<file path="config.mk">
export PLATFORM = asap7
export DESIGN_NAME = trdb_branch_map
export DESIGN_NICKNAME = d
export VERILOG_FILES = /design/src/rtl/trdb_branch_map.sv
export SDC_FILE = /design/constraint.sdc
export NUM_CORES = 1
export LEC_CHECK = 0
export BUFFER_PORTS_ARGS = -buffer_cell BUFx3_ASAP7_75t_R
export CAP_MARGIN = 20
export CORE_UTILIZATION = 58
export CORNER = TC
export CTS_BUF_LIST = BUFx4_ASAP7_75t_R BUFx8_ASAP7_75t_R BUFx16f_ASAP7_75t_R
export DETAILED_ROUTE_END_ITERATION = 10
export PLACE_DENSITY = 0.9
export SLEW_MARGIN = 20
export SYNTH_ARGS = -nofsm -noshare
export SYNTH_HDL_FRONTEND = slang
export SYNTH_SLANG_ARGS = --single-unit
</file>
<file path="constraint.sdc">
# times in ps, capacitances in fF
create_clock -name clk_i -period 550 [get_ports clk_i]
set_input_delay 27.5 -clock clk_i [delete_from_list [all_inputs] [get_ports clk_i]]
set_output_delay 27.5 -clock clk_i [all_outputs]
set_load 2 [all_outputs]
</file>
<file path="src/rtl/trdb_branch_map.sv">
// trdb_branch_map
//   Collects conditional-branch outcomes of retired instructions into a bit
//   map (bit k = k-th recorded branch, 1 = not taken) for the trace encoder.
//   When the priority stage emits a packet (flush_i) the current map and
//   count are copied into snapshot registers and the live map restarts.
//
// Ports
//   clk_i           in   clock, rising edge
//   rst_i           in   synchronous active-high reset
//   valid_i         in   retired instruction presented
//   branch_i        in   instruction is a conditional branch
//   taken_i         in   branch outcome, 1 = taken
//   flush_i         in   packet emitted this cycle, consume the map
//   branch_map_o    out  live branch map
//   branches_o      out  live branch count
//   is_empty_o      out  branches_o == 0
//   is_full_o       out  branches_o == MAP_LEN
//   snap_valid_o    out  one-cycle pulse after a flush
//   snap_map_o      out  map captured at the last flush
//   snap_branches_o out  count captured at the last flush
//   overflow_o      out  sticky: a branch was dropped on a full map
module trdb_branch_map #(
  parameter int MAP_LEN = 31,
  parameter int CNT_W   = 5
) (
  input  logic               clk_i,
  input  logic               rst_i,
  input  logic               valid_i,
  input  logic               branch_i,
  input  logic               taken_i,
  input  logic               flush_i,
  output logic [MAP_LEN-1:0] branch_map_o,
  output logic [CNT_W-1:0]   branches_o,
  output logic               is_empty_o,
  output logic               is_full_o,
  output logic               snap_valid_o,
  output logic [MAP_LEN-1:0] snap_map_o,
  output logic [CNT_W-1:0]   snap_branches_o,
  output logic               overflow_o
);

  localparam logic [MAP_LEN-1:0] MAP_ONE = MAP_LEN'(1);
  localparam logic [CNT_W-1:0]   CNT_MAX = CNT_W'(MAP_LEN);

  logic [MAP_LEN-1:0] branch_map, map_nxt, new_bit;
  logic [CNT_W-1:0]   branches, cnt_nxt;
  logic               overflow, ovf_nxt;
  logic               snap_valid;
  logic [MAP_LEN-1:0] snap_map;
  logic [CNT_W-1:0]   snap_branches;
  logic               record, full;

  assign record  = valid_i && branch_i;
  assign full    = (branches == CNT_MAX);
  // Stored polarity is inverted: a set bit marks a not-taken branch.
  assign new_bit = taken_i ? '0 : MAP_ONE;

  always_comb begin
    map_nxt = branch_map;
    cnt_nxt = branches;
    ovf_nxt = overflow;
    if (flush_i) begin
      // A branch arriving with the flush starts the next map; it never
      // lands in the snapshot, so a full map cannot overflow here.
      map_nxt = record ? new_bit : '0;
      cnt_nxt = record ? CNT_W'(1) : '0;
    end else if (record) begin
      if (!full) begin
        map_nxt = branch_map | (new_bit << branches);
        cnt_nxt = branches + CNT_W'(1);
      end else begin
        ovf_nxt = 1'b1;
      end
    end
  end

  always_ff @(posedge clk_i) begin
    if (rst_i) begin
      branch_map    <= '0;
      branches      <= '0;
      overflow      <= 1'b0;
      snap_valid    <= 1'b0;
      snap_map      <= '0;
      snap_branches <= '0;
    end else begin
      branch_map <= map_nxt;
      branches   <= cnt_nxt;
      overflow   <= ovf_nxt;
      snap_valid <= flush_i;
      if (flush_i) begin
        snap_map      <= branch_map;
        snap_branches <= branches;
      end
    end
  end

  assign branch_map_o    = branch_map;
  assign branches_o      = branches;
  assign is_empty_o      = (branches == '0);
  assign is_full_o       = full;
  assign snap_valid_o    = snap_valid;
  assign snap_map_o      = snap_map;
  assign snap_branches_o = snap_branches;
  assign overflow_o      = overflow;

endmodule

</file>
# After elaboration in Yosys (flattened, before gate mapping)

Index checks and enable logic that the tools add are counted.

Flip-flop bits (word level): 74
Bits of input ports: 6
Output and inout bits: 76
Logic and storage cells: 26

Add/sub/neg operators: 1
Equal/unequal tests: 2
Shifts and indexed selects: 1
Mux-type cells: 9
Bitwise logic cells: 2
Reductions and logical operators: 5

Operator list:

| operator                                    | number |
|---|---|
| two-way mux 31 bit                          | 3 |
| bitwise OR 31 bit                           | 1 |
| << shifter 1 x 5 -> 31 bit                  | 1 |
| two-way mux 5 bit                           | 3 |
| adder 5 x 1 -> 5 bit, second input constant | 1 |
| == test 5 bit, second input constant        | 1 |
| logical NOT 5 bit                           | 1 |
| two-way mux 1 bit                           | 3 |
| AND reduction 3 bit                         | 1 |
| != test 2 bit, second input constant        | 1 |
| AND reduction 2 bit                         | 1 |
| nonzero test 2 bit                          | 1 |
| logical AND 1 bit                           | 1 |
| inverter 1 bit                              | 1 |

# Logic depth before layout (Yosys ltp)

Gate-level depths: netlist (run 1).

Depth in word-level cells: 6
Gate-level depth with buffers: 5

# Worst setup path before layout (run 1)

OpenSTA, ideal clock, no wires.

Path kind: register to register
From: register branches[1], in the netlist branches_o[1]
To: register branch_map[15], in the netlist branch_map_o[15]
Setup time: 21.5 ps
Arrival: 205.8 ps
Slack: 322.7 ps
Stages on the path, launching flop included: 6
Path buffers: 1
Clock period less this slack: 227.3 ps
Cells stage by stage: DFFHQNx1 -> BUFx6f -> OR3x1 -> OR3x1 -> OR4x1 -> OAI21x1

Longest elaborated chain between the ends: 5
Elaborated cells between the ends (all ways): 8

RTL lines:

| what                       | line | text |
|---|---|---|
| start: declaration         | 46   | `logic [CNT_W-1:0] branches, cnt_nxt;` |
| start signal: assignment   | 87   | `branches <= cnt_nxt;` |
| << shifter 1 x 5 -> 31 bit | 69   | `map_nxt = branch_map \| (new_bit << branches);` |
| bitwise OR 31 bit          | 69   |  |
| two-way mux 31 bit         | 68   | `if (!full) begin` |
| two-way mux 31 bit         | 67   | `end else if (record) begin` |
| two-way mux 31 bit         | 62   | `if (flush_i) begin` |
| end signal: assignment     | 86   | `branch_map <= map_nxt;` |
| end: declaration           | 45   | `logic [MAP_LEN-1:0] branch_map, map_nxt, new_bit;` |

Several ways; a longest one is shown, not always the timed one. The select of a mux whose other input is x is not followed.
A chain may end at the register's enable or synchronous reset.

# Final worst setup path (run 1)

From: register branches[3], in the netlist branches_o[3]
To: output is_full_o

Longest elaborated chain between the ends: 1

RTL lines:

| what             | line | text |
|---|---|---|
| == test 5 bit    | 54   | `assign full = (branches == CNT_MAX);` |
| end: declaration | 35   | `output logic is_full_o,` |

No other way between the ends.

==> metrics.md, run 1 <==
| Metric | Value |
|---|---|
| Row count | `32` |
| Outcome | `completed` |
| Number of setup buffers added after CTS | `0` |
| First-pass GRT wire length | `1380 um` |
| R2R depth | `4` |
| Clk Latency, worst-skew pair | `62 ps` |
| Core area | `75.6 sq um` |
| Clk buf depth | `2` |
| Seq/Total Area, Yosys | `0.481` |
| H-tree depth | `3` |
| Final setup viols | `0` |
| Arr. time, crit path | `262 ps` |
| Crit path from | `branches_o[3]` |
| Overflow after GRT | `0` |
| Chip height | `10.8 um` |
| HP Class | `input port to register` |
| Final-layout fill cell count | `421` |
| Maxcap violations | `0` |
| RSZ-0062 raised after global routing | `false` |
| CP top delay family | `flip-flops` |
| Via count | `3191` |
| Relative slew slack | `0.358` |
| Flops & latches, synth | `74` |
| Starting Density | `0.594` |
| Cell Chain, Critical Path | `INVx2, AND3x1, BUFx3` |
| Post-DP HPWL | `631 um` |
| Final Hold Fails | `0` |
| Synth Net Count | `360` |
| CTS buffer count | `9` |
| RR Startpoint | `branches_o[1]` |
| Synth unique cells | `23` |
| Vias in the first global route | `3008` |
| VDD IR max | `1.60 mV` |
| Crit. End Element | `output port` |
| Resize count post-CTS | `0` |
| Clock Skew | `3.49 ps` |
| GPL Wtd Cong | `0.540` |
| Critical path class | `register to output port` |
| Top-area cell type share of the netlist area | `0.481` |
| Antenna fix cells | `0` |
| Ys Warns | `1` |
| Power per cell area | `5350 mW/mm^2` |
| Synth area leaders | `DFFHQNx1 (48%), OA211x2 (9.9%), NAND2x1 (7.8%)` |
| TNS Setup | `0 ps` |
| Gr usage total | `0.0940` |
| DR DRC count | `0` |
| Fmax | `3.45 GHz` |
| Yosys top cell by area | `DFFHQNx1` |
| Min Clock Period, post-route | `290 ps` |
| Synthesized instance count | `354` |
| Die area | `117 sq um` |
| Post-synthesis async set-or-reset flop share | `0` |
| First-pass DRT Iterations | `3` |
| Clock sink total | `74` |
| Placed cell areas | `52.0 sq um` |
| CP Max Fanout | `11` |
| Slowest-stage cell, CP | `DFFHQNx1` |
| DRT iter0 DRCs | `126` |
| Largest stage delay, worst path | `92 ps` |
| Finished layout cell area | `53.7 sq um` |
| Avg Cell Area, Syn | `0.127 sq um` |
| WL final | `856 um` |
| WP buf/inv | `2` |
| Total power draw | `0.287 mW` |
| Detailed-route wire length per cell | `1.73 um` |
| Data required time of the worst path | `523 ps` |
| CTS tree | `done` |
| Vias per Instance | `6.45` |
| Primary FF master, synth | `DFFHQNx1` |
| I/O pin total | `82` |
| Die W | `10.8 um` |
| Max-slew violations | `0` |
| # port buffers | `81` |
| Crit path to | `is_full_o` |
| Largest net degree at the start of global routing | `42` |
| Area grow syn2layout | `19.5%` |
| Crit path depth | `3` |
| FF-to-FF setup slack | `289 ps` |
| Tcrit/Tclk final | `0.527` |
| Remaining antenna violation count | `0` |
| R2R Path End | `branch_map_o[25]` |
| Share of cells above drive strength 1 | `0.401` |
| Cts hold-fix bufs | `3` |
| Total leakage power | `52.2 nW` |
| Type of origin of the critical path | `register` |
| Post-Syn Area | `44.9 sq um` |
| Net count, final | `432` |
| Worst-path clk slew | `23 ps` |
| Worst slew pin tran | `205 ps` |
| Root Buffer | `BUFx4` |
## tightest hold or removal path, cell delays in order
cell and delay (ps):
BUFx2 13, BUFx3 19, BUFx2 19, AOI21x1 7
## power by group
| group | total, mW | internal (mW) | leakage [nW] | switching (mW) |
|---|---|---|---|---|
| Sequential | 0.164 | 0.162 | 16.4 | 0.00175 |
| Combinational | 0.0293 | 0.0134 | 34.1 | 0.0159 |
| Clock | 0.0940 | 0.0393 | 1.70 | 0.0547 |
| Total | 0.287 | 0.215 | 52.2 | 0.0724 |
## cells by family after synthesis
logic type	share of synthesized area
AO/OA/AOI/OAI	0.187
buffers and inverters	0.119
flip-flops	0.481
AND/OR/NAND/NOR	0.213
## stage by stage
| step | worst slack [ps] | util | cells | hold slack (ps) |
|---|---|---|---|---|
| floorplan | 323 | - | 354 | 22.2 |
| global placement | 275 | 0.688 | 476 | 43.9 |
| detailed placement | 274 | 0.688 | 476 | 43.8 |
| CTS | 261 | 0.710 | 495 | 5.82 |
| global route | 250 | 0.710 | 495 | 6.44 |
| finish | 260 | 0.710 | 495 | 7.48 |
## flip-flops by register name, summed over array words and instances, names as in the netlist
name / flops
branch_map_o: 31
branches_o: 5
overflow_o: 1
snap_valid_o: 1
snap_branches_o: 5
snap_map_o: 31
## placed cells by master, fill, tap and decap left out
cell / count
OA211x2: 38
AND2x2: 2
AND3x1: 6
NOR3x1: 1
NOR2x1: 28
OR3x1: 12
AO21x1: 5
OR5x1: 1
NAND2x1: 40
AOI21x1: 6
OR4x1: 11
DFFHQNx1: 74
AO221x1: 1
BUFx2: 3
BUFx4: 11
INVx3: 2
INVx2: 7
OR2x2: 2
AND5x2: 1
OA21x2: 24
OAI21x1: 2
INVx1: 71
BUFx3: 82
INVx5: 1
## cell usage after synthesis, drive strengths merged (5+ instances only)
| library cell | number |
|---|---|
| OR3 | 12 |
| BUF | 24 |
| AND3 | 6 |
| OR4 | 11 |
| OA211 | 38 |
| OA21 | 24 |
| DFFHQN | 74 |
| AOI21 | 6 |
| NAND2 | 40 |
| INV | 76 |
| NOR2 | 28 |
| AO21 | 5 |
## area by class of cell
cell class / instances / area, sq um / area share
Clock buffer: 11 / 1.12 / 0.0209
Tap cell: 64 / 1.87 / 0.0348
Clock inverter: 5 / 0.365 / 0.00679
Multi-Input combinational cell: 180 / 18.0 / 0.335
Inverter: 76 / 3.40 / 0.0633
Timing Repair Buffer: 85 / 7.39 / 0.138
Sequential cell: 74 / 21.6 / 0.402
## layer usage
layer	vias up	share of wire	wire length, um	global-route usage
M7	-	0	0	0
M6	0	0	0	0
M5	0	0.043	37	0.0370
M4	53	0.10	87	0.0406
M3	204	0.48	408	0.183
M2	1662	0.38	323	0.201
M1	1272	-	-	-
## worst min-delay path by stage
| stage | from | end | slack (ps) | cells after the start |
|---|---|---|---|---|
| 4_1_cts | rst_i | overflow_o | 6 | 4 |
| 3_5_place_dp | rst_i | overflow_o | 44 | 2 |
| 3_3_place_gp | rst_i | overflow_o | 44 | 2 |
| 5_1_grt | rst_i | overflow_o | 6 | 4 |
| 6_report | rst_i | overflow_o | 7 | 4 |
| 2_1_floorplan | rst_i | overflow_o | 22 | 1 |
No activity file was read; power rests on OpenSTA's default activity.
==> inputs of run 2 (changes only) <==
--- a/config.mk
+++ b/config.mk
@@ -7,11 +7,11 @@
 export LEC_CHECK = 0
 export BUFFER_PORTS_ARGS = -buffer_cell BUFx3_ASAP7_75t_R
 export CAP_MARGIN = 20
-export CORE_UTILIZATION = 58
+export CORE_UTILIZATION = 49
 export CORNER = TC
 export CTS_BUF_LIST = BUFx4_ASAP7_75t_R BUFx8_ASAP7_75t_R BUFx16f_ASAP7_75t_R
 export DETAILED_ROUTE_END_ITERATION = 10
-export PLACE_DENSITY = 0.9
+export PLACE_DENSITY = 0.81
 export SLEW_MARGIN = 20
 export SYNTH_ARGS = -nofsm -noshare
 export SYNTH_HDL_FRONTEND = slang
==> constraint.sdc (replaced) <==
# times in ps, capacitances in fF
create_clock -name clk_i -period 243 [get_ports clk_i]
set_input_delay 12.15 -clock clk_i [delete_from_list [all_inputs] [get_ports clk_i]]
set_output_delay 12.15 -clock clk_i [all_outputs]
set_load 2 [all_outputs]
==> run 2 against run 1 <==
Final cell count rose by 5.3%. Worst setup slack got worse by 260 ps. Clock-buffer cell count shrank 1. Non-clock buffer count is 20 higher. Sequential power is 130% higher. Critical endpoint is now is_empty_o. Highest routed layer unchanged.
==> metrics.md, run 2 (synthesis gave the netlist of run 1 again) <==
| Metric | Value |
|---|---|
| Outcome | `completed` |
| VDD IR max | `4.15 mV (+160%)` |
| I/O pin total | `82 (unchanged)` |
| Starting Density | `0.500 (-0.0941)` |
| DRT iter0 DRCs | `101 (-20%)` |
| Post-place setup slack | `16.4 ps (-258 ps)` |
| Critical path class | `register to output port` |
| HP Start | `branch_i` |
| Remaining antenna violation count | `0 (unchanged)` |
| Max-slew violations | `0 (unchanged)` |
| Vias per Instance | `6.29 (-2.5%)` |
| Row count | `35 (+9.4%)` |
| Most common cell after layout, fill and taps aside | `BUFx3` |
| Placed cell areas | `53.3 sq um (+2.5%)` |
| Die area | `134 sq um (+15%)` |
| Final setup viols | `0 (unchanged)` |
| RR Startpoint | `branches_o[2]` |
| Min Clock Period, post-route | `238 ps` |
| Clock Skew | `3.97 ps (+0.483 ps)` |
| Maxcap violations | `0 (unchanged)` |
| H-tree depth | `3 (unchanged)` |
| Worst slew pin tran | `116 ps (-89.2 ps)` |
| Largest net degree at the start of global routing | `52 (+24%)` |
| HP Class | `input port to register` |
| Area grow syn2layout | `24.9%` |
| Die W | `11.6 um (+7.2%)` |
| Relative slew slack | `0.637 (+0.279)` |
| Worst path most repeated cell | `BUFx6f` |
| Power per cell area | `12100 mW/mm^2 (+130%)` |
| Slowest-stage cell, CP | `DFFHQNx2` |
| First-pass GRT wire length | `1430 um (+3.8%)` |
| GPL Wtd Cong | `0.542 (+0.50%)` |
| Finished layout cell area | `56.1 sq um (+4.5%)` |
| Core area | `89.8 sq um (+19%)` |
| Final Hold Fails | `0 (unchanged)` |
| Arr. time, crit path | `226 ps (-37 ps)` |
| Crit path from | `branches_o[4]` |
| CP Max Fanout | `6 (-5)` |
| Final-layout fill cell count | `467 (+11%)` |
| WP buf/inv | `2 (unchanged)` |
| Clk Latency, worst-skew pair | `63 ps (about the same)` |
| DR DRC count | `0 (unchanged)` |
| Root Buffer | `BUFx4` |
| Total leakage power | `56.6 nW (+8.3%)` |
| Via count | `3276 (+2.7%)` |
| Worst-path clk slew | `24 ps (about the same)` |
| Data required time of the worst path | `231 ps (-292 ps)` |
| CP top delay family | `flip-flops` |
| First-pass DRT Iterations | `4 (+1)` |
| WL final | `897 um (+4.8%)` |
| CTS buffer count | `9 (unchanged)` |
| Type of origin of the critical path | `register` |
| Vias in the first global route | `3059 (+1.7%)` |
| Gr usage total | `0.0815 (-0.0124)` |
| Tcrit/Tclk final | `0.979` |
| # port buffers | `81 (unchanged)` |
| Overflow after GRT | `0 (unchanged)` |
| Net count, final | `452 (+4.6%)` |
| Clk buf depth | `2 (unchanged)` |
| CTS tree | `done` |
| Antenna fix cells | `0 (unchanged)` |
| Share of cells above drive strength 1 | `0.435 (+0.0332)` |
| Fmax | `4.20 GHz` |
| Final setup margin | `5.13 ps (-255 ps)` |
| Detailed-route wire length per cell | `1.72 um (-0.44%)` |
| Crit. End Element | `output port` |
| Cell Chain, Critical Path | `BUFx6f, AND5x2, BUFx6f` |
| Clock sink total | `74 (unchanged)` |
| Chip height | `11.6 um (+7.2%)` |
| Post-DP HPWL | `648 um (+2.7%)` |
| Largest stage delay, worst path | `74 ps (-17 ps)` |
| Most frequent cells in the layout | `BUFx3 (95), DFFHQNx1 (72), INVx1 (71), NAND2x1 (40), OA211x2 (38)` |
run 2: changes by cell type in the layout (fill, tap and decap cells not counted), moves of 2 or more:
cell	previous run	this run
BUFx2	3	7
BUFx3	82	95
BUFx4	11	9
BUFx6f	0	3
DFFHQNx1	74	72
DFFHQNx2	0	2
INVx3	2	4
run 2: area by class of cell:
class | instances | area (sq um) | share of cell area
Clock inverter | 6 | 0.452 | 0.00806
Timing Repair Buffer | 105 | 9.26 | 0.165
Tap cell | 70 | 2.04 | 0.0364
Multi-Input combinational cell | 180 | 18.1 | 0.322
Clock buffer | 10 | 1.24 | 0.0221
Sequential cell | 74 | 21.6 | 0.385
Inverter | 76 | 3.41 | 0.0608
run 2: what timing repair did:
action,in CTS,in global routing
hold buffers,7,0
endpoints found under the setup margin,2,2
pin swaps,0,3
endpoints found under the hold margin,9,0
gates resized for setup,2,5
cloned,0,0
setup buffers,1,3
run 2: path summary, 6_finish.rpt:
kind              cells past startpoint               end  slack [ps]
setup / recovery                      3        is_empty_o           5
hold / removal                        4     branches_o[0]           8
setup reg to reg                      5        overflow_o          13
hold reg to reg                       1  branch_map_o[23]          59
run 2: through the flow:
step / hold slack (ps) / util / TNS (ps) / power, mW / std cells
4_1_cts: 6.56 / 0.620 / 0 / 0.680 / 518
5_1_grt: 6.78 / 0.625 / -0.331 / 0.695 / 521
2_1_floorplan: 6.86 / - / 0 / 0.435 / 354
6_report: 8.30 / 0.625 / 0 / 0.679 / 521
3_3_place_gp: 28.8 / 0.593 / 0 / 0.453 / 494
3_5_place_dp: 29.3 / 0.593 / 0 / 0.454 / 494
run 2: power breakdown:
| part | total (mW) | leakage (nW) | switching, mW | internal, mW |
|---|---|---|---|---|
| Combinational | 0.0709 | 38.0 | 0.0380 | 0.0329 |
| Clock | 0.238 | 2.07 | 0.134 | 0.104 |
| Sequential | 0.370 | 16.5 | 0.00304 | 0.367 |
| Total | 0.679 | 56.6 | 0.175 | 0.505 |
run 2: worst register-to-register path, stage delays in order (launching register included):
cell      delay [ps]
DFFHQNx1          71
OR3x1             40
OR3x1             40
OR3x1             35
AOI21x1           13
BUFx2             19
run 2: routing by layer:
layer	GRT usage	vias up	wire length, um
M7	0	-	0
M6	0	0	0
M5	0.0296	0	38
M4	0.0386	52	97
M3	0.151	212	411
M2	0.183	1700	349
M1	-	1312	-
